This run uses the ASAP7 PDK with modified .lib files. The gates' delay, capacitance and power values were changed, so the results differ from those of the original ASAP7. The other PDK files (.lef, .gds, wire RC) are unchanged.

$ cat config.mk
export PLATFORM = asap7
export DESIGN_NAME = poll_burst_arbiter
export DESIGN_NICKNAME = d
export VERILOG_FILES = /design/src/rtl/poll_pkg.sv /design/src/rtl/rr_arbiter.sv /design/src/rtl/poll_burst_arbiter.sv
export SDC_FILE = /design/constraint.sdc
export NUM_CORES = 1
export LEC_CHECK = 0
export BC_NLDM_LIB_FILES = /design/modified/asap7sc7p5t_AO_RVT_FF_nldm_211120.lib /design/modified/asap7sc7p5t_INVBUF_RVT_FF_nldm_220122.lib /design/modified/asap7sc7p5t_OA_RVT_FF_nldm_211120.lib /design/modified/asap7sc7p5t_SIMPLE_RVT_FF_nldm_211120.lib /design/modified/asap7sc7p5t_SEQ_RVT_FF_nldm_220123.lib
export BUFFER_PORTS_ARGS = -buffer_cell BUFx3_ASAP7_75t_R
export CORE_MARGIN = 2.5
export CORE_UTILIZATION = 35
export CORNER = BC
export DETAILED_ROUTE_END_ITERATION = 6
export SLEW_MARGIN = 30
export SYNTH_ARGS = -nofsm -noshare
export SYNTH_HDL_FRONTEND = slang
export SYNTH_HIERARCHICAL = 1
export SYNTH_MINIMUM_KEEP_SIZE = 0
export SYNTH_SLANG_ARGS = --single-unit
$ cat constraint.sdc
# times in ps, capacitances in fF
create_clock -name rdclk -period 325 [get_ports rdclk]
set_clock_uncertainty 10 [all_clocks]
set_input_delay 16.25 -clock rdclk [delete_from_list [all_inputs] [get_ports rdclk]]
set_output_delay 16.25 -clock rdclk [all_outputs]
set_load 0.5 [all_outputs]
$ cat src/rtl/poll_pkg.sv
// Shared types and helpers for the burst read scheduler.
package poll_pkg;

  typedef enum logic [1:0] {IDLE, READ, DRAIN} state_t;

  // Cycles spent after the last read so the final word lands and levels settle
  localparam int DRAIN_CYC = 2;

  // Widest channel count the picker handles
  localparam int RR_MAX = 16;

  typedef struct packed {
    logic       found;
    logic [3:0] idx;
  } rr_pick_t;

  // First set bit of eligible at or after ptr, wrapping within n channels.
  // Scans from the far end down so the smallest offset is the final write.
  function automatic rr_pick_t rr_pick(input logic [RR_MAX-1:0] eligible,
                                       input logic [3:0]        ptr,
                                       input int                n);
    rr_pick_t r;
    int       j;
    r = '0;
    for (int i = RR_MAX-1; i >= 0; i--) begin
      if (i < n) begin
        j = int'(ptr) + i;
        if (j >= n) j -= n;
        if (eligible[j]) begin
          r.found = 1'b1;
          r.idx   = 4'(j);
        end
      end
    end
    return r;
  endfunction

endpackage

$ cat src/rtl/rr_arbiter.sv
// Combinational round-robin picker; the caller registers the result.
module rr_arbiter
  import poll_pkg::*;
#(
  parameter int N  = 4,
  parameter int IW = (N > 1) ? $clog2(N) : 1
) (
  input  logic [N-1:0]  eligible,
  input  logic [IW-1:0] ptr,
  output logic [IW-1:0] gnt,
  output logic          valid
);

  rr_pick_t pick;

  // Search starts at ptr so the last-served channel goes to the back
  always_comb begin
    pick  = rr_pick(RR_MAX'(eligible), 4'(ptr), N);
    gnt   = IW'(pick.idx);
    valid = pick.found;
  end

endmodule

$ cat src/rtl/poll_burst_arbiter.sv
// Burst read scheduler: grants one FIFO channel at a time in round-robin
// order and drains a fixed-length burst onto a single tagged stream.
module poll_burst_arbiter
  import poll_pkg::*;
#(
  parameter int CH_NUM = 4,
  parameter int DW     = 64,
  parameter int LW     = 13,
  parameter int BURST  = 128,
  parameter int CW     = $clog2(CH_NUM)
) (
  input  logic                 rdclk,
  input  logic                 rst_n,
  input  logic [CH_NUM*LW-1:0] ch_level,
  input  logic [CH_NUM*DW-1:0] ch_q,
  output logic [CH_NUM-1:0]    ch_rdreq,
  input  logic                 up_ready,
  output logic                 up_valid,
  output logic [DW-1:0]        up_data,
  output logic [CW-1:0]        up_ch,
  output logic                 up_sop,
  output logic                 up_eop,
  output logic                 busy
);

  localparam logic [LW-1:0] LAST   = LW'(BURST - 1);
  localparam logic [LW-1:0] THRESH = LW'(BURST);
  localparam logic [1:0]    DLAST  = 2'(DRAIN_CYC - 1);

  logic [CH_NUM-1:0][LW-1:0] lvl;
  logic [CH_NUM-1:0][DW-1:0] q_arr;
  logic [CH_NUM-1:0]         elig;
  logic [CW-1:0]             pick_gnt;
  logic                      pick_vld;

  state_t        state;
  logic [CW-1:0] gnt;
  logic [CW-1:0] rr_ptr;
  logic [LW-1:0] cnt;
  logic [1:0]    dcnt;

  assign lvl   = ch_level;
  assign q_arr = ch_q;

  // A channel qualifies once at least a full burst is buffered
  always_comb begin
    elig = '0;
    for (int k = 0; k < CH_NUM; k++) elig[k] = (lvl[k] >= THRESH);
  end

  rr_arbiter #(.N(CH_NUM), .IW(CW)) u_rr (
    .eligible (elig),
    .ptr      (rr_ptr),
    .gnt      (pick_gnt),
    .valid    (pick_vld)
  );

  // Grant / read / drain sequencer; ready is only looked at when idle
  always_ff @(posedge rdclk or negedge rst_n) begin
    if (!rst_n) begin
      state    <= IDLE;
      gnt      <= '0;
      rr_ptr   <= '0;
      cnt      <= '0;
      dcnt     <= '0;
      ch_rdreq <= '0;
      busy     <= 1'b0;
    end else begin
      case (state)
        IDLE: begin
          if (pick_vld && up_ready) begin
            gnt      <= pick_gnt;
            cnt      <= '0;
            ch_rdreq <= CH_NUM'(1) << pick_gnt;
            busy     <= 1'b1;
            state    <= READ;
          end
        end
        READ: begin
          cnt <= cnt + 1'b1;
          if (cnt == LAST) begin
            ch_rdreq <= '0;
            dcnt     <= '0;
            state    <= DRAIN;
          end
        end
        DRAIN: begin
          if (dcnt == DLAST) begin
            rr_ptr <= (gnt == CW'(CH_NUM - 1)) ? '0 : gnt + 1'b1;
            busy   <= 1'b0;
            state  <= IDLE;
          end else begin
            dcnt <= dcnt + 1'b1;
          end
        end
        default: begin
          ch_rdreq <= '0;
          busy     <= 1'b0;
          state    <= IDLE;
        end
      endcase
    end
  end

  // Each read cycle yields one output word on the following cycle
  always_ff @(posedge rdclk or negedge rst_n) begin
    if (!rst_n) begin
      up_valid <= 1'b0;
      up_data  <= '0;
      up_ch    <= '0;
      up_sop   <= 1'b0;
      up_eop   <= 1'b0;
    end else if (state == READ) begin
      up_valid <= 1'b1;
      up_data  <= q_arr[gnt];
      up_ch    <= gnt;
      up_sop   <= (cnt == '0);
      up_eop   <= (cnt == LAST);
    end else begin
      up_valid <= 1'b0;
      up_sop   <= 1'b0;
      up_eop   <= 1'b0;
    end
  end

endmodule

$ cat asap7_excerpts/config.mk
# Excerpt of asap7/config.mk
# A value set with ?= is a default, which the design's own settings replace.
export DONT_USE_CELLS          = *x1p*_ASAP7* *xp*_ASAP7*
export DONT_USE_CELLS          += SDF* ICG*
export PLACE_DENSITY ?= 0.60
export MIN_ROUTING_LAYER       ?= M2
export MIN_CLK_ROUTING_LAYER   ?= M4
export MAX_ROUTING_LAYER       ?= M7
$ cat asap7_excerpts/tech.lef
# Excerpt of asap7/lef/asap7_tech_1x_201209.lef
LAYER M2
  TYPE ROUTING ;
  DIRECTION HORIZONTAL ;
  WIDTH 0.018 ;
  PITCH 0.045 0.036 ;
END M2
LAYER M3
  TYPE ROUTING ;
  DIRECTION VERTICAL ;
  PITCH 0.036 ;
  WIDTH 0.018 ;
END M3
LAYER M4
  TYPE ROUTING ;
  DIRECTION HORIZONTAL ;
  PITCH 0.048 ;
  WIDTH 0.024 ;
END M4
LAYER M5
  TYPE ROUTING ;
  DIRECTION VERTICAL ;
  PITCH 0.048 ;
  WIDTH 0.024 ;
END M5
LAYER M6
  TYPE ROUTING ;
  DIRECTION HORIZONTAL ;
  PITCH 0.064 ;
  WIDTH 0.032 ;
END M6
LAYER M7
  TYPE ROUTING ;
  DIRECTION VERTICAL ;
  PITCH 0.064 ;
  WIDTH 0.032 ;
  TYPE ROUTING ;
  DIRECTION VERTICAL ;
END M7
# Excerpt of asap7/lef/asap7sc7p5t_28_R_1x_220121a.lef
SITE asap7sc7p5t
  CLASS CORE ;
  SIZE 0.054 BY 0.270 ;
END asap7sc7p5t
$ cat asap7_excerpts/setRC.tcl
# Excerpt of asap7/setRC.tcl
# kohm/um and fF/um, for estimates until the routed wires are extracted.
set_layer_rc -layer M2 -resistance 4.62311E-02 -capacitance 1.84542E-01
set_layer_rc -layer M3 -resistance 3.63251E-02 -capacitance 1.53955E-01
set_layer_rc -layer M4 -resistance 2.03083E-02 -capacitance 1.89434E-01
set_layer_rc -layer M5 -resistance 1.93005E-02 -capacitance 1.71593E-01
set_layer_rc -layer M6 -resistance 1.18619E-02 -capacitance 1.76146E-01
set_layer_rc -layer M7 -resistance 1.25311E-02 -capacitance 1.47030E-01
set_wire_rc -signal -resistance 3.23151E-02 -capacitance 1.73323E-01
set_wire_rc -clock -resistance 5.13971E-02 -capacitance 1.44549E-01
$ cat asap7_excerpts/modified/cells.lib
/* modified .lib (not the original values) */
/* Excerpt of the modified library that the flow read. It holds, for a selection of cell families,
   the type with the most instances after synthesis of run 1. It also covers part of the worst setup
   path after layout of run 1. Delay tables are given for some arcs of that path, cut to the rows
   and columns near its slews and loads. Where several tables fit an arc's edges, the slowest sets
   its delay; tables that set no delay on this path are left out. Further tables are examples, with
   their first few index points only. Units and nominal conditions, the same in each file, are given
   once. Everything else is left out. */
/* /design/modified/asap7sc7p5t_AO_RVT_FF_nldm_211120.lib (modified) */
library (asap7sc7p5t_AO_RVT_FF_nldm_211120) {
  delay_model : table_lookup;
  capacitive_load_unit (1,ff);
  leakage_power_unit : "1pW";
  time_unit : "1ps";
  voltage_unit : "1V";
  input_threshold_pct_fall : 50;
  input_threshold_pct_rise : 50;
  nom_voltage : 0.77;
  output_threshold_pct_fall : 50;
  output_threshold_pct_rise : 50;
  slew_lower_threshold_pct_fall : 10;
  slew_lower_threshold_pct_rise : 10;
  slew_upper_threshold_pct_fall : 90;
  slew_upper_threshold_pct_rise : 90;
  lu_table_template (delay_template_7x7_x1) {
    variable_1 : input_net_transition;
    variable_2 : total_output_net_capacitance;
  }
  cell (AOI211x1_ASAP7_75t_R) {
    area : 0.17496;
    leakage_power () {
      value : 64.2296;
    }
    pin (Y) {
      direction : output;
      function : "(!A1 * !B * !C) + (!A2 * !B * !C)";
      max_capacitance : 46.08;
      timing () {
        related_pin : "C";
        timing_sense : negative_unate;
        timing_type : combinational;
        when : "(!A1 * A2 * !B)";
        cell_rise (delay_template_7x7_x1) {
          index_1 ("10, 20, 40");
          index_2 ("0.72, 1.44");
          values ( \
            "11.825, 15.2251", \
            "14.7484, 18.6619", \
            "18.5853, 23.5372" \
          );
        }
      }
    }
    pin (A1) {
      direction : input;
      capacitance : 0.888297;
    }
    pin (A2) {
      direction : input;
      capacitance : 0.96709;
    }
    pin (B) {
      direction : input;
      capacitance : 0.945821;
    }
    pin (C) {
      direction : input;
      capacitance : 1.02789;
    }
  }
}
/* /design/modified/asap7sc7p5t_INVBUF_RVT_FF_nldm_220122.lib (modified) */
library (asap7sc7p5t_INVBUF_RVT_FF_nldm_211120) {
  lu_table_template (delay_template_7x7_x1) {
    variable_1 : input_net_transition;
    variable_2 : total_output_net_capacitance;
  }
  cell (BUFx24_ASAP7_75t_R) {
    area : 0.4374;
    pin (Y) {
      direction : output;
      function : "A";
      max_capacitance : 1474.56;
      timing () {
        related_pin : "A";
        timing_sense : positive_unate;
        timing_type : combinational;
        cell_fall (delay_template_7x7_x1) {
          index_1 ("20, 40, 80");
          index_2 ("46.08, 92.16, 184.32");
          values ( \
            "40.9031, 50.9003, 69.62", \
            "49.2572, 59.2422, 78.0242", \
            "61.4123, 71.679, 90.5577" \
          );
        }
      }
    }
    pin (A) {
      direction : input;
      capacitance : 2.58128;
    }
  }
  cell (BUFx2_ASAP7_75t_R) {
    area : 0.0729;
    leakage_power () {
      value : 122.64;
    }
    pin (Y) {
      direction : output;
      function : "A";
      max_capacitance : 92.16;
      timing () {
        related_pin : "A";
        timing_sense : positive_unate;
        timing_type : combinational;
        cell_rise (delay_template_7x7_x1) {
          index_1 ("10, 20, 40, 80");
          index_2 ("1.44, 2.88, 5.76");
          values ( \
            "19.8375, 23.021, 28.684", \
            "23.6086, 26.7723, 32.4209", \
            "28.7284, 31.9939, 37.6612", \
            "35.3334, 38.7801, 44.5798" \
          );
        }
        cell_fall (delay_template_7x7_x1) {
          index_1 ("10, 20, 40");
          index_2 ("1.44, 2.88");
          values ( \
            "20.7455, 23.7982", \
            "25.0589, 28.1236", \
            "31.6201, 34.8634" \
          );
        }
      }
    }
    pin (A) {
      direction : input;
      capacitance : 0.571272;
    }
  }
  cell (INVx1_ASAP7_75t_R) {
    area : 0.04374;
    leakage_power () {
      value : 37.5086;
    }
    pin (Y) {
      direction : output;
      function : "!A";
      max_capacitance : 46.08;
      timing () {
        related_pin : "A";
        timing_sense : negative_unate;
        timing_type : combinational;
        cell_rise (delay_template_7x7_x1) {
          index_1 ("5, 10");
          index_2 ("0.72, 1.44");
          values ( \
            "4.06697, 5.61338", \
            "5.22433, 6.9302" \
          );
        }
      }
    }
    pin (A) {
      direction : input;
      capacitance : 0.478601;
    }
  }
}
/* /design/modified/asap7sc7p5t_OA_RVT_FF_nldm_211120.lib (modified) */
library (asap7sc7p5t_OA_RVT_FF_nldm_211120) {
  lu_table_template (delay_template_7x7_x1) {
    variable_1 : input_net_transition;
    variable_2 : total_output_net_capacitance;
  }
  power_lut_template (power_template_7x7_x1) {
    variable_1 : input_transition_time;
    variable_2 : total_output_net_capacitance;
  }
  cell (OA211x2_ASAP7_75t_R) {
    area : 0.11664;
    leakage_power () {
      value : 146.127;
    }
    pin (Y) {
      direction : output;
      function : "(A1 * B * C) + (A2 * B * C)";
      max_capacitance : 92.16;
      timing () {
        related_pin : "A1";
        timing_sense : positive_unate;
        timing_type : combinational;
        cell_fall (delay_template_7x7_x1) {
          index_1 ("40, 80, 160");
          index_2 ("1.44, 2.88");
          values ( \
            "39.4087, 43.1787", \
            "47.7904, 51.7221", \
            "60.5556, 64.755" \
          );
        }
      }
      internal_power () {
        related_pin : "C";
        when : "(!A1 * A2 * B)";
        rise_power (power_template_7x7_x1) {
          index_1 ("5, 10, 20");
          index_2 ("1.44, 2.88, 5.76");
          values ( \
            "0.159635, 0.163808, 0.170231", \
            "0.158154, 0.162186, 0.168665", \
            "0.156317, 0.159723, 0.16171" \
          );
        }
      }
    }
    pin (A1) {
      direction : input;
      capacitance : 0.487049;
    }
    pin (A2) {
      direction : input;
      capacitance : 0.513377;
    }
    pin (B) {
      direction : input;
      capacitance : 0.393315;
    }
    pin (C) {
      direction : input;
      capacitance : 0.402535;
    }
  }
}
/* /design/modified/asap7sc7p5t_SIMPLE_RVT_FF_nldm_211120.lib (modified) */
library (asap7sc7p5t_SIMPLE_RVT_FF_nldm_250407) {
  lu_table_template (delay_template_7x7) {
    variable_1 : input_net_transition;
    variable_2 : total_output_net_capacitance;
  }
  power_lut_template (power_template_7x7) {
    variable_1 : input_transition_time;
    variable_2 : total_output_net_capacitance;
  }
  cell (AND3x1_ASAP7_75t_R) {
    area : 0.08748;
    cell_leakage_power : 69.6409;
    leakage_power () {
      value : 69.6409;
    }
    pin (Y) {
      direction : output;
      function : "(A * B * C)";
      max_capacitance : 46.08;
      timing () {
        related_pin : "A";
        timing_sense : positive_unate;
        timing_type : combinational;
        cell_rise (delay_template_7x7) {
          index_1 ("5, 10, 20");
          index_2 ("0.72, 1.44");
          values ( \
            "19.8827, 23.1141", \
            "21.4677, 24.6812", \
            "24.6098, 27.8401" \
          );
        }
      }
    }
    pin (A) {
      direction : input;
      capacitance : 0.561857;
    }
    pin (B) {
      direction : input;
      capacitance : 0.526704;
    }
    pin (C) {
      direction : input;
      capacitance : 0.555059;
    }
  }
  cell (NAND2x1_ASAP7_75t_R) {
    area : 0.08748;
    cell_leakage_power : 95.6599;
    leakage_power () {
      value : 95.6599;
    }
    pin (Y) {
      direction : output;
      function : "(!A) + (!B)";
      max_capacitance : 46.08;
      timing () {
        related_pin : "A";
        timing_sense : negative_unate;
        timing_type : combinational;
        cell_rise (delay_template_7x7) {
          index_1 ("5, 10");
          index_2 ("0.72, 1.44");
          values ( \
            "8.53043, 10.7329", \
            "10.3334, 12.549" \
          );
        }
      }
      internal_power () {
        related_pin : "B";
        rise_power (power_template_7x7) {
          index_1 ("5, 10, 20");
          index_2 ("0.72, 1.44, 2.88");
          values ( \
            "0.233093, 0.254846, 0.274749", \
            "0.212594, 0.231467, 0.253419", \
            "0.205348, 0.216638, 0.231785" \
          );
        }
      }
    }
    pin (A) {
      direction : input;
      capacitance : 1.03582;
    }
    pin (B) {
      direction : input;
      capacitance : 1.03733;
    }
  }
  cell (NOR2x1_ASAP7_75t_R) {
    area : 0.08748;
    cell_leakage_power : 62.8459;
    leakage_power () {
      value : 62.8459;
    }
    pin (Y) {
      direction : output;
      function : "(!A * !B)";
      max_capacitance : 46.08;
      timing () {
        related_pin : "A";
        timing_sense : negative_unate;
        timing_type : combinational;
        cell_rise (delay_template_7x7) {
          index_1 ("5, 10");
          index_2 ("0.72, 1.44, 2.88");
          values ( \
            "7.13901, 9.12662, 13.0141", \
            "8.42133, 10.4724, 14.3794" \
          );
        }
      }
    }
    pin (A) {
      direction : input;
      capacitance : 1.00228;
    }
    pin (B) {
      direction : input;
      capacitance : 1.01585;
    }
  }
  cell (OR3x1_ASAP7_75t_R) {
    area : 0.08748;
    cell_leakage_power : 107.026;
    leakage_power () {
      value : 107.026;
    }
    pin (Y) {
      direction : output;
      function : "(A) + (B) + (C)";
      max_capacitance : 46.08;
      timing () {
        related_pin : "A";
        timing_sense : positive_unate;
        timing_type : combinational;
        cell_rise (delay_template_7x7) {
          index_1 ("5, 10, 20");
          index_2 ("0.72, 1.44, 2.88");
          values ( \
            "12.1823, 14.7206, 19.4783", \
            "13.8985, 16.44, 21.2068", \
            "16.2426, 18.8207, 23.6527" \
          );
        }
      }
    }
    pin (A) {
      direction : input;
      capacitance : 0.653695;
    }
    pin (B) {
      direction : input;
      capacitance : 0.613187;
    }
    pin (C) {
      direction : input;
      capacitance : 0.646268;
    }
  }
  cell (TIEHIx1_ASAP7_75t_R) {
    area : 0.04374;
    cell_leakage_power : 1.09835;
    leakage_power () {
      value : 1.09835;
    }
    pin (H) {
      direction : output;
      function : "1";
    }
  }
  cell (XOR2x2_ASAP7_75t_R) {
    area : 0.16038;
    cell_leakage_power : 126.176;
    leakage_power () {
      value : 126.176;
    }
    pin (Y) {
      direction : output;
      function : "(A * !B) + (!A * B)";
      max_capacitance : 92.16;
      timing () {
        related_pin : "A";
        timing_sense : non_unate;
        timing_type : combinational;
        cell_rise (delay_template_7x7) {
          index_1 ("5, 10, 20");
          index_2 ("1.44, 2.88");
          values ( \
            "18.542, 20.6172", \
            "19.7198, 21.7983", \
            "21.7682, 23.8484" \
          );
        }
      }
    }
    pin (A) {
      direction : input;
      capacitance : 0.926118;
    }
    pin (B) {
      direction : input;
      capacitance : 1.00602;
    }
  }
}
/* /design/modified/asap7sc7p5t_SEQ_RVT_FF_nldm_220123.lib (modified) */
library (asap7sc7p5t_SEQ_RVT_FF_nldm_220123) {
  lu_table_template (delay_template_7x7) {
    variable_1 : input_net_transition;
    variable_2 : total_output_net_capacitance;
  }
  power_lut_template (passive_power_template_7x1) {
    variable_1 : input_transition_time;
  }
  cell (DFFASRHQNx1_ASAP7_75t_R) {
    area : 0.37908;
    leakage_power () {
      value : 268.846;
    }
    pin (QN) {
      direction : output;
      function : "IQN";
      max_capacitance : 46.08;
      timing () {
        related_pin : "CLK";
        timing_sense : non_unate;
        timing_type : rising_edge;
        cell_fall (delay_template_7x7) {
          index_1 ("20, 40");
          index_2 ("5.76, 11.52, 23.04");
          values ( \
            "52.8351, 66.3484, 90.4504", \
            "56.4416, 69.9631, 94.0948" \
          );
        }
      }
    }
    pin (CLK) {
      direction : input;
      capacitance : 0.432711;
      internal_power () {
        when : "(!D * !RESETN * !SETN * !QN)";
        rise_power (passive_power_template_7x1) {
          index_1 ("5, 10");
          values ( \
            "0.311085, 0.306584" \
          );
        }
      }
    }
    pin (D) {
      direction : input;
      capacitance : 0.536149;
    }
    pin (RESETN) {
      direction : input;
      capacitance : 0.690502;
    }
    pin (SETN) {
      direction : input;
      capacitance : 1.00144;
    }
    ff (IQN,IQNN) {
      clear : "!SETN";
      clocked_on : "CLK";
      next_state : "!D";
      preset : "!RESETN";
    }
  }
}
# results with the modified .lib
The excerpt's cells in the synthesized netlist of run 1
{"cell_type": "INVx1", "count": 223, "total_area_um2": 9.754}
{"cell_type": "NAND2x1", "count": 140, "total_area_um2": 12.247}
{"cell_type": "OA211x2", "count": 132, "total_area_um2": 15.396}
{"cell_type": "DFFASRHQNx1", "count": 95, "total_area_um2": 36.013}
{"cell_type": "AOI211x1", "count": 64, "total_area_um2": 11.197}
{"cell_type": "BUFx2", "count": 52, "total_area_um2": 3.791}
{"cell_type": "AND3x1", "count": 13, "total_area_um2": 1.137}
{"cell_type": "OR3x1", "count": 12, "total_area_um2": 1.050}
{"cell_type": "NOR2x1", "count": 10, "total_area_um2": 0.875}
{"cell_type": "XOR2x2", "count": 2, "total_area_um2": 0.321}
{"cell_type": "TIEHIx1", "count": 1, "total_area_um2": 0.044}
{"cell_type": "types not in the excerpt (31)", "count": 72, "total_area_um2": 8.063}
{"cell_type": "all cells", "count": 816, "total_area_um2": 99.888}

Slew, load and delay along the final worst setup path of run 1
Extracted parasitics: loads include the wires, and delays are computed at the effective capacitance, not at the whole load.
{"block": "layout_launch", "kind": "reg2reg", "launch_clk_at_ps": 67.7}
{"cell_type": "DFFASRHQNx1", "pins": "CLK->QN", "edge_in_out": "rise->fall", "input_wire_delay_ps": 0.0, "input_transition_ps": 24.3, "fanout": 8, "load_fF": 10.64, "cell_delay_ps": 64.1}
{"cell_type": "BUFx24", "pins": "A->Y", "edge_in_out": "fall->fall", "input_wire_delay_ps": 0.7, "input_transition_ps": 59.3, "fanout": 94, "load_fF": 81.04, "cell_delay_ps": 49.5}
{"cell_type": "OA211x2", "pins": "A1->Y", "edge_in_out": "fall->fall", "input_wire_delay_ps": 45.6, "input_transition_ps": 149.3, "fanout": 1, "load_fF": 1.03, "cell_delay_ps": 57.6}
{"cell_type": "BUFx2", "pins": "A->Y", "edge_in_out": "fall->fall", "input_wire_delay_ps": 0.1, "input_transition_ps": 15.5, "fanout": 1, "load_fF": 1.53, "cell_delay_ps": 23.2}
{"cell_type": "AOI211x1", "pins": "C->Y", "edge_in_out": "fall->rise", "input_wire_delay_ps": 0.3, "input_transition_ps": 10.3, "fanout": 1, "load_fF": 0.82, "cell_delay_ps": 12.4}
{"cell_type": "BUFx2", "pins": "A->Y", "edge_in_out": "rise->rise", "input_wire_delay_ps": 0.1, "input_transition_ps": 26.7, "fanout": 1, "load_fF": 0.71, "cell_delay_ps": 23.7}
{"block": "layout_path_end", "t_arrival_ps": 344.9, "t_required_ps": 372.3, "slack_ps": 27.4}

# results with the modified .lib
==> summary.md, run 1 <==
| Metric | Value |
|---|---|
| Status | finished, final reports clean |
| Gpl congestion | 0.572 |
| # nets final | 1940 |
| Total track usage | 0.0917 |
| Worst Setup EP | up_data[24] |
| Fillers | 1509 |
| Final hold vios | 0 |
| Reg2reg end | up_data[24] |
| Placement Setup Slack | 44.5 ps |
| Share of layout cells above drive strength 1 | 0.573 |
| Inst Count DP | 1350 |
| Synth Instances | 816 |
| Top-area cell type share of the netlist area | 0.361 |
| IR drop worst, VDD | 1650 uV |
| Total CTS buffers | 9 |
| Final Util | 0.603 |
| Critical path startpoint category | flip-flop |
| Number of global-route vias before repair | 9624 |
| Worst-Margin Slew | 209 ps |
| Fin Setup TNS | 0 ps |
| Ant diodes | 0 |
| CTS tree | done |
| IO Port Bufs | 356 |
| Worst Setup SP | gnt[1] |
| Via density | 6.17 |
| Worst Path Max Fanout | 94 |
| Ys async rst share | 1.00 |
| Period utilisation layout | 0.916 |
| Post-Layout Cell Count | 1755 |
| Crit end category | flip-flop |
| Avg Synthesized Cell Area | 0.122 sq um |
| Starting Density | 0.360 |
| Vias | 10829 |
| Cell variety after synth | 42 |
| Core area | 277 sq um |
| Die width | 21.9 um |
| WS Path Type | flip-flop to flip-flop |
| Hold Crit Class | input pin to flip-flop |
| Ports | 385 |
| Final Slew Violations | 0 |
| Detailed placement HPWL | 2.88 mm |
| Max-cap violations | 0 |
| Relative slew slack | 0.347 |
| Max frequency | 3360 MHz |
| Final WS setup | 27.4 ps |
| Die height | 21.9 um |
| Worst hold margin | 5.39 ps |
| Antenna Nets Post-Route | 0 |
| CP Data Required Time | 372 ps |
| Final setup violation count | 0 |
| Clock Path Buffers | 2 |
| Leading area contributor after synthesis | DFFASRHQNx1 |
| Fin crit period | 298 ps |
| Reg2reg start | gnt[1] |
| CTS sink cnt | 95 |
| Pin count of the biggest net entering global routing | 95 |
| R2r setup slk | 27 ps |
| DRC viols | 0 |
| #FFs+latches synth | 95 |
| GR Overflow Total | 0 |
| Design Area, Final | 167 sq um |
| RSZ-0062 raised after global routing | no |
| Drt total wl | 3.90 mm |
| Area Growth Syn to Fin | 67.6% |
| Synthesis Warnings | 33 |
| P per Cell Area | 4600 nW/um^2 |
| First drt pass iteration count | 4 |
| Overall power | 770 uW |
| DR iter-0 viols | 238 |
| Reg2reg path depth | 5 |
| Cell Area, Synth | 99.9 sq um |
| Main synth FF type | DFFASRHQNx1 |
| DR WL/cell | 2.22 um |
| Later-pin clock latency in the skew report | 70 ps |
| P_leak | 133 nW |
| Root buffer cell | BUFx4 |
| Rows | 61 |
| CP arrival | 345 ps |
| Area contributors post-synth | DFFASRHQNx1, OA211x2, NAND2x1, AOI211x1, INVx1 |
| Placed inst area | 137 sq um |
| Seq/Total Area, Yosys | 0.361 |
| Die Area | 479 sq um |
| Worst-path clk slew | 30 ps |
| First-pass GRT wire length | 5.54 mm |
| H-tree depth | 3 |
[synth_stat cells, drive strengths merged (2+ instances only)]
library cell  count
AOI22             2
AOI21             2
OR2               2
OR4               9
AND3             13
OAI22             2
DFFASRHQN        95
AND2              4
INV             224
AO21             14
AOI211           64
AND4              4
BUF              54
OA21              7
OR3              14
OR5               2
NAND2           140
OA211           132
OAI21             6
NOR2             10
OA33              2
XOR2              2
AO221             3
[report_power, final]
part	internal (mW)	switching, mW
Clock	0.0802	0.143
Sequential	0.325	0.00939
Combinational	0.117	0.0950
[state kept, by name, indices dropped and copies added (netlist names)]
register  cells
busy          1
ch_rdreq      4
cnt          13
dcnt          2
gnt           2
rr_ptr        2
state         2
up_ch         2
up_data      64
up_eop        1
up_sop        1
up_valid      1
[layout by cell type (no fill, tap or decap), types with 2 or more instances in the layout]
cell	instances
AO21x1	13
AND4x1	3
OA33x2	2
OAI21x1	6
AO221x1	3
TIEHIx1	95
AOI211x1	64
BUFx3	365
AND3x1	13
XOR2x2	2
BUFx4	9
BUFx2	390
NOR2x1	10
INVx1	224
AND2x2	4
DFFASRHQNx1	95
OA21x2	7
BUFx6f	8
OR3x1	12
OR4x1	8
OA211x2	132
AOI22x1	2
OAI22x1	2
AOI21x1	2
NAND2x1	139
BUFx24	2
[layer usage]
layer / track usage / part of all wire / wire length [um]
M4: 0.0599 / 0.15 / 576
M3: 0.157 / 0.42 / 1630
M7: 0 / 0 / 0
M2: 0.186 / 0.34 / 1340
M5: 0.0548 / 0.091 / 353
M6: 0 / 0 / 0
[area by class of cell]
class,instances,area (sq um),share of cell area
timing repair buffer,762,61.7,0.368
multi-input combinational,442,50.1,0.299
sequential,95,36.0,0.215
inverter,224,9.81,0.0586
tie,95,4.16,0.0248
tap,122,3.56,0.0212
clock buffer,12,1.65,0.00984
clock inverter,3,0.481,0.00287
[worst min-delay path by stage]
stage,from,end,slack (ps),cells past startpoint
finish,ch_q[18],up_data[18],5,6
detailed placement,busy,busy,25,1
floorplan,rst_n,busy,-8,0
global route,ch_q[22],up_data[22],1,6
global placement,busy,busy,25,1
CTS,ch_q[236],up_data[44],-13,5
[cells by family after synthesis]
kind of cell | after synthesis | share of synthesized area
compound gates | 238 | 0.314
flops | 95 | 0.361
buf+inv | 278 | 0.138
other cells | 1 | 0.000438
simple gates | 201 | 0.182
xor+xnor | 3 | 0.00482
[timing repair]
item	4_1_cts	5_1_grt
setup buffers	0	0
resized for setup	0	0
endpoints found under the hold margin	112	58
hold buffers	274	116
[critical path, stage by stage, from the launching register on]
cell         delay [ps]
DFFASRHQNx1          64
BUFx24               49
OA211x2              58
BUFx2                23
AOI211x1             12
BUFx2                24
Power figures use the tool's default switching activity.
==> run 2, diff against run 1 <==
--- a/config.mk
+++ b/config.mk
@@ -7,6 +7,7 @@
 export LEC_CHECK = 0
 export BC_NLDM_LIB_FILES = /design/modified/asap7sc7p5t_AO_RVT_FF_nldm_211120.lib /design/modified/asap7sc7p5t_INVBUF_RVT_FF_nldm_220122.lib /design/modified/asap7sc7p5t_OA_RVT_FF_nldm_211120.lib /design/modified/asap7sc7p5t_SIMPLE_RVT_FF_nldm_211120.lib /design/modified/asap7sc7p5t_SEQ_RVT_FF_nldm_220123.lib
 export BUFFER_PORTS_ARGS = -buffer_cell BUFx3_ASAP7_75t_R
+export CORE_ASPECT_RATIO = 1.75
 export CORE_MARGIN = 2.5
 export CORE_UTILIZATION = 35
 export CORNER = BC
@@ -14,6 +15,4 @@
 export SLEW_MARGIN = 30
 export SYNTH_ARGS = -nofsm -noshare
 export SYNTH_HDL_FRONTEND = slang
-export SYNTH_HIERARCHICAL = 1
-export SYNTH_MINIMUM_KEEP_SIZE = 0
 export SYNTH_SLANG_ARGS = --single-unit
# results with the modified .lib
==> summary.md, run 2 <==
| Metric | Value |
|---|---|
| Share of layout cells above drive strength 1 | 0.563 (-0.0106) |
| Synth Instances | 807 (-1.1%) |
| CP Data Required Time | 365 ps (-7 ps) |
| Most instantiated library cell after synthesis | INVx1 |
| Final Slew Violations | 0 (unchanged) |
| Die height | 27.2 um (+24%) |
| M2 WL | 1.36 mm (+1.3%) |
| Final setup violation count | 0 (unchanged) |
| Fin crit period | 311 ps (+13.0 ps) |
| First drt pass iteration count | 4 (unchanged) |
| DR iter-0 viols | 193 (-19%) |
| Most common cell after layout, fill and taps aside | BUFx3 |
| Ys async rst share | 1.00 (unchanged) |
| # nets final | 1872 (-3.5%) |
| Largest registers | up_data x64, cnt x13, ch_rdreq x4 |
| Via density | 6.06 (-1.7%) |
| WS Path Type | flip-flop to flip-flop |
| Worst Path Max Fanout | 27 (-71%) |
| Ports | 385 (unchanged) |
| Top Layer Used | M5 |
| Main synth FF type | DFFASRHQNx1 |
| Total CTS buffers | 9 (unchanged) |
| Overall power | 774 uW (+0.52%) |
| Avg Synthesized Cell Area | 0.123 sq um (+0.21%) |
| #FFs+latches synth | 95 (unchanged) |
| Area Growth Syn to Fin | 65.3% |
| M4 wire length | 541 um (-6.1%) |
| Status | finished, final reports clean |
| Clock Path Buffers | 2 (unchanged) |
| Max frequency | 3220 MHz (-4.2%) |
| First-pass GRT wire length | 5.65 mm (+2.0%) |
| Number of global-route vias before repair | 9842 (+2.3%) |
| H-tree depth | 3 (unchanged) |
| Rows | 81 (+33%) |
| CTS sink cnt | 95 (unchanged) |
| Antenna Nets Post-Route | 0 (unchanged) |
| Root buffer cell | BUFx8 |
| Period utilisation layout | 0.956 (+0.0401) |
| DRC viols | 0 (unchanged) |
| Placed inst area | 137 sq um (+0.11%) |
| Max-cap violations | 0 (unchanged) |
| Inst Count DP | 1381 (+2.3%) |
| Die width | 17.7 um (-19%) |
| Design Area, Final | 164 sq um (-2.3%) |
| Critical path startpoint category | flip-flop |
| Ant diodes | 0 (unchanged) |
| Fillers | 1563 (+3.6%) |
| Pin count of the biggest net entering global routing | 59 (-38%) |
| Total track usage | 0.0935 (+0.00172) |
| IR drop worst, VDD | 2260 uV (+37%) |
| Relative slew slack | 0.501 (+0.154) |
| Final hold vios | 0 (unchanged) |
| M3 WL | 1.65 mm (+1.1%) |
| Fin Setup TNS | 0 ps (unchanged) |
| Top-area cell type share of the netlist area | 0.364 (+0.00324) |
| DR WL/cell | 2.21 um (-0.29%) |
| Most frequent cells in the layout | BUFx3, BUFx2, INVx1 |
| Vias | 10477 (-3.3%) |
| Die Area | 483 sq um (+0.70%) |
| Worst-path clk slew | 18 ps (-12 ps) |
| Later-pin clock latency in the skew report | 60 ps (-9 ps) |
| GR Overflow Total | 0 (unchanged) |
| CTS tree | done |
| Seq/Total Area, Yosys | 0.364 (+0.00324) |
| Commonest cells in the synthesized netlist | INVx1, NAND2x1, OA211x2, DFFASRHQNx1, AOI211x1 |
| Area contributors post-synth | DFFASRHQNx1, OA211x2, NAND2x1, AOI211x1, INVx1 |
| Cell variety after synth | 33 (-21%) |
| Crit end category | flip-flop |
| Cell Area, Synth | 99.0 sq um (-0.89%) |
| Detailed placement HPWL | 2.90 mm (+0.71%) |
| Starting Density | 0.358 (-0.00174) |
| Worst-Margin Slew | 160 ps (-49.2 ps) |
| Drt total wl | 3.83 mm (-1.8%) |
| Top reg by flops | up_data |
| P per Cell Area | 4730 nW/um^2 (+2.9%) |
| IO Port Bufs | 356 (unchanged) |
| Hold Crit Class | input pin to flip-flop |
| P_leak | 128 nW (-3.8%) |
| RSZ-0062 raised after global routing | no |
| Core area | 276 sq um (-0.41%) |
| Gpl congestion | 0.577 (+0.80%) |
| Post-Layout Cell Count | 1728 (-1.5%) |
| CP arrival | 351 ps (+6 ps) |
| Max FFs per register | 64 (unchanged) |
| Leading area contributor after synthesis | DFFASRHQNx1 |
| Synthesis Warnings | 1 (-97%) |
[run 2: repair_timing]
action / 4_1_cts / 5_1_grt
endpoints found under the hold margin: 103 / 41
setup buffers: 0 / 0
hold buffers: 280 / 51
gates resized for setup: 0 / 3
setup endpoints to repair: 0 / 15
[run 2: kinds of logic (layout without fill, tap and decap cells)]
logic type | Yosys count | in the layout | synth area share
xor gates and xnor gates | 1 | 1 | 0.00162
buffers and inverters | 274 | 939 | 0.137
other | 1 | 95 | 0.000442
DFF | 95 | 95 | 0.364
AOI/OAI and AO/OA | 244 | 244 | 0.322
and+or+nand+nor | 192 | 192 | 0.176
[run 2: area by class of cell]
| type | instances | area [sq um] | area share |
|---|---|---|---|
| clock buffer | 11 | 1.87 | 0.0114 |
| clock inverter | 5 | 0.423 | 0.00258 |
| inverter | 220 | 9.62 | 0.0588 |
| multi-input combinational | 437 | 49.5 | 0.302 |
| sequential | 95 | 36.0 | 0.220 |
| tap | 162 | 4.72 | 0.0289 |
| tie | 95 | 4.16 | 0.0254 |
| timing repair buffer | 703 | 57.3 | 0.350 |
[run 2: critical path: stages (launching register included)]
cell	delay, ps
DFFASRHQNx1	51
INVx1	28
AND3x1	49
BUFx6f	40
OA211x2	50
BUFx2	22
AOI211x1	12
BUFx2	25
[run 2: path summary, 6_finish.rpt]
| check | depth (start not counted) | to | slack [ps] | startpoint |
|---|---|---|---|---|
| max reg2reg | 7 | up_data[9] | 14 | state[0] |
| min reg2reg | 1 | dcnt[1] | 23 | dcnt[1] |
| max | 7 | up_data[9] | 14 | state[0] |
| min in group asynchronous | 4 | up_data[42] | 13 | rst_n |
| min | 5 | up_data[7] | 2 | ch_q[135] |
| max in group asynchronous | 4 | up_sop | 236 | rst_n |
[run 2: through the flow]
stage          utilization  setup WS (ps)  hold WS [ps]
2_1_floorplan            -           66.6         -8.46
3_3_place_gp         0.496           43.8          22.9
3_5_place_dp         0.496           43.0          22.9
4_1_cts              0.578           2.55         -3.56
5_1_grt              0.592           2.54       0.00661
6_report             0.592           14.3          1.95
[run 2: routing by layer]
layer  up-vias  GRT usage
M1        4069          -
M6           0          0
M5           0     0.0455
M7           -          0
M3         720      0.171
M2        5529      0.188
M4         159     0.0588
[run 2: power breakdown]
part / internal [mW] / switching [mW]
clock: 0.0927 / 0.151
combinational: 0.110 / 0.0906
sequential: 0.319 / 0.00973
==> run 3, diff against run 2 <==
--- a/config.mk
+++ b/config.mk
@@ -6,12 +6,12 @@
 export NUM_CORES = 1
 export LEC_CHECK = 0
 export BC_NLDM_LIB_FILES = /design/modified/asap7sc7p5t_AO_RVT_FF_nldm_211120.lib /design/modified/asap7sc7p5t_INVBUF_RVT_FF_nldm_220122.lib /design/modified/asap7sc7p5t_OA_RVT_FF_nldm_211120.lib /design/modified/asap7sc7p5t_SIMPLE_RVT_FF_nldm_211120.lib /design/modified/asap7sc7p5t_SEQ_RVT_FF_nldm_220123.lib
-export BUFFER_PORTS_ARGS = -buffer_cell BUFx3_ASAP7_75t_R
 export CORE_ASPECT_RATIO = 1.75
 export CORE_MARGIN = 2.5
 export CORE_UTILIZATION = 35
 export CORNER = BC
 export DETAILED_ROUTE_END_ITERATION = 6
+export DONT_BUFFER_PORTS = 1
 export SLEW_MARGIN = 30
 export SYNTH_ARGS = -nofsm -noshare
 export SYNTH_HDL_FRONTEND = slang
# results with the modified .lib
==> summary.md, run 3 (synthesized netlist as in run 2, its figures left out) <==
| Metric | Value |
|---|---|
| M2 WL | 1.22 mm (-9.9%) |
| Relative slew slack | 0.0757 (-0.425) |
| Largest registers | up_data x64, cnt x13, ch_rdreq x4 |
| Most frequent CP cell | BUFx2 |
| Ports | 385 (unchanged) |
| M3 WL | 1.54 mm (-6.6%) |
| Placement Setup Slack | 36.7 ps (-6.24 ps) |
| Ant diodes | 0 (unchanged) |
| Final setup violation count | 12 (+12) |
| Antenna Nets Post-Route | 0 (unchanged) |
| Max FFs per register | 64 (unchanged) |
| Clock Path Buffers | 2 (unchanged) |
| Root buffer cell | BUFx8 |
| Most frequent cells in the layout | BUFx2, INVx1, NAND2x1 |
| Reg2reg end | up_data[40] |
| Via density | 6.54 (+7.9%) |
| Vias | 9604 (-8.3%) |
| Max frequency | 2880 MHz (-10%) |
| First-pass GRT wire length | 4.78 mm (-15%) |
| Crit-path leading delay family | buffers and inverters |
| GR Overflow Total | 0 (unchanged) |
| Gpl congestion | 0.548 (-5.0%) |
| Overall power | 691 uW (-11%) |
| Detailed placement HPWL | 2.58 mm (-11%) |
| R2r setup slk | -22 ps (-36 ps) |
| Rows | 81 (unchanged) |
| H-tree depth | 3 (unchanged) |
| Area Growth Syn to Fin | 41.5% |
| Violated checks | negative setup slack |
| Seq pwr share | 0.476 (+0.051) |
| Worst-path clk slew | 18 ps (about the same) |
| Combinational share of power | 0.189 (-0.071) |
| Reg2reg start | gnt[1] |
| CTS sink cnt | 95 (unchanged) |
| Top reg by flops | up_data |
| CP Data Required Time | 363 ps (about the same) |
| Final Util | 0.507 (-0.0852) |
| CTS tree | done |
| Status | finished, violations left |
| CP max stage delay | 74 ps (+23 ps) |
| Core area | 276 sq um (unchanged) |
| Final WS setup | -22.0 ps (-36.3 ps) |
| Critical path startpoint category | flip-flop |
| DR iter-0 viols | 211 (+9.3%) |
| P_leak | 102 nW (-21%) |
| Total track usage | 0.0799 (-0.0135) |
| DRC viols | 0 (unchanged) |
| Drt total wl | 3.60 mm (-5.8%) |
| Most common cell after layout, fill and taps aside | BUFx2 |
| Reg2reg path depth | 6 (-1) |
| Later-pin clock latency in the skew report | 61 ps (about the same) |
| Worst path bufs/invs | 4 (unchanged) |
| Hold Path Depth | 5 (unchanged) |
| Total CTS buffers | 9 (unchanged) |
| IR drop worst, VDD | 2240 uV (-1.0%) |
| Die Area | 483 sq um (unchanged) |
| Number of global-route vias before repair | 7805 (-21%) |
| Worst-Margin Slew | 296 ps (+136 ps) |
| Max-cap violations | 0 (unchanged) |
| First drt pass iteration count | 4 (unchanged) |
| Period utilisation layout | 1.07 (+0.112) |
| Final Slew Violations | 0 (unchanged) |
| Sw Pwr | 220 uW (-12%) |
| Hold Crit Class | input pin to flip-flop |
| Fin crit period | 347 ps (+36.3 ps) |
| Pin count of the biggest net entering global routing | 91 (+54%) |
| Slowest-stage cell, CP | OA211x2 |
| M4 wire length | 557 um (+3.0%) |
| Switch share | 0.319 (-0.00654) |
| Die width | 17.7 um (unchanged) |
| RSZ-0062 raised after global routing | no |
| Worst Path Max Fanout | 90 (+230%) |
| Crit end category | flip-flop |
| CP arrival | 385 ps (+35 ps) |
| Min-Delay Endpoint | up_data[6] |
| WS Path Type | flip-flop to flip-flop |
| Crit-path cells | BUFx24 > BUFx16f > OA211x2 > BUFx2 > AOI211x1 > BUFx2 |
| Hold wc startpoint | ch_q[198] |
| Share of layout cells above drive strength 1 | 0.474 (-0.0886) |
| # nets final | 1613 (-14%) |
| Part of the power in the clock network | 0.335 (+0.020) |
| DR WL/cell | 2.46 um (+11%) |
| Final hold vios | 0 (unchanged) |
| Fin Setup TNS | -198 ps (-198 ps) |
| Starting Density | 0.358 (unchanged) |
| P per Cell Area | 4940 nW/um^2 (+4.4%) |
| Die height | 27.2 um (unchanged) |
| Internal power | 471 uW (-9.8%) |
| IO Port Bufs | 0 (-100%) |
[run 3: worst max-delay path by stage]
| stage | cells past startpoint | to | startpoint | slack [ps] |
|---|---|---|---|---|
| floorplan | 6 | cnt[12] | cnt[0] | 67 |
| global route | 8 | up_data[38] | state[0] | 0.8 |
| global placement | 6 | up_data[14] | state[0] | 43 |
| finish | 6 | up_data[40] | gnt[1] | -22 |
| CTS | 7 | up_data[33] | state[0] | 13 |
| detailed placement | 6 | up_data[14] | state[0] | 37 |
[run 3: worst min-delay path, cell delays in order]
cell and delay, ps:
BUFx2 14, INVx1 4, OA211x2 23, AOI211x1 9
BUFx2 18
[run 3: cell type report]
type / instances / area [sq um]
clock buffer: 11 / 1.87
clock inverter: 4 / 0.277
fill: 1276 / 136
inverter: 220 / 9.62
multi-input combinational: 437 / 49.5
sequential: 95 / 36.0
tap: 162 / 4.72
tie: 95 / 4.16
timing repair buffer: 444 / 33.9
[run 3: stage by stage]
step	instances	area, sq um	hold WS, ps
after floorplan	901	103	-8.46
after global placement	1023	106	0.0826
after detailed placement	1023	106	0.283
after CTS	1246	123	-34.4
after global routing	1468	140	0.0465
final	1468	140	2.45
[run 3: repair_timing]
item                                   in CTS  in global routing
endpoints found under the hold margin     177                 78
hold buffers                              208                217
setup endpoints to repair                   0                 19
setup buffers                               0                  2
[run 3: per-layer routing]
layer,up-vias,global-route usage,part of all wire
M1,3550,-,-
M2,5025,0.158,0.34
M3,871,0.138,0.43
M4,158,0.0584,0.15
M5,0,0.0434,0.079
M6,0,0,0
M7,-,0,0
[run 3: power by group through the flow]
stage	logic, mW	clock network [mW]	registers, mW
after floorplan	0.0467	0	0.335
after global placement	0.0549	0	0.336
after detailed placement	0.0549	0	0.337
after CTS	0.0907	0.239	0.329
after global routing	0.140	0.249	0.329
final	0.131	0.231	0.329
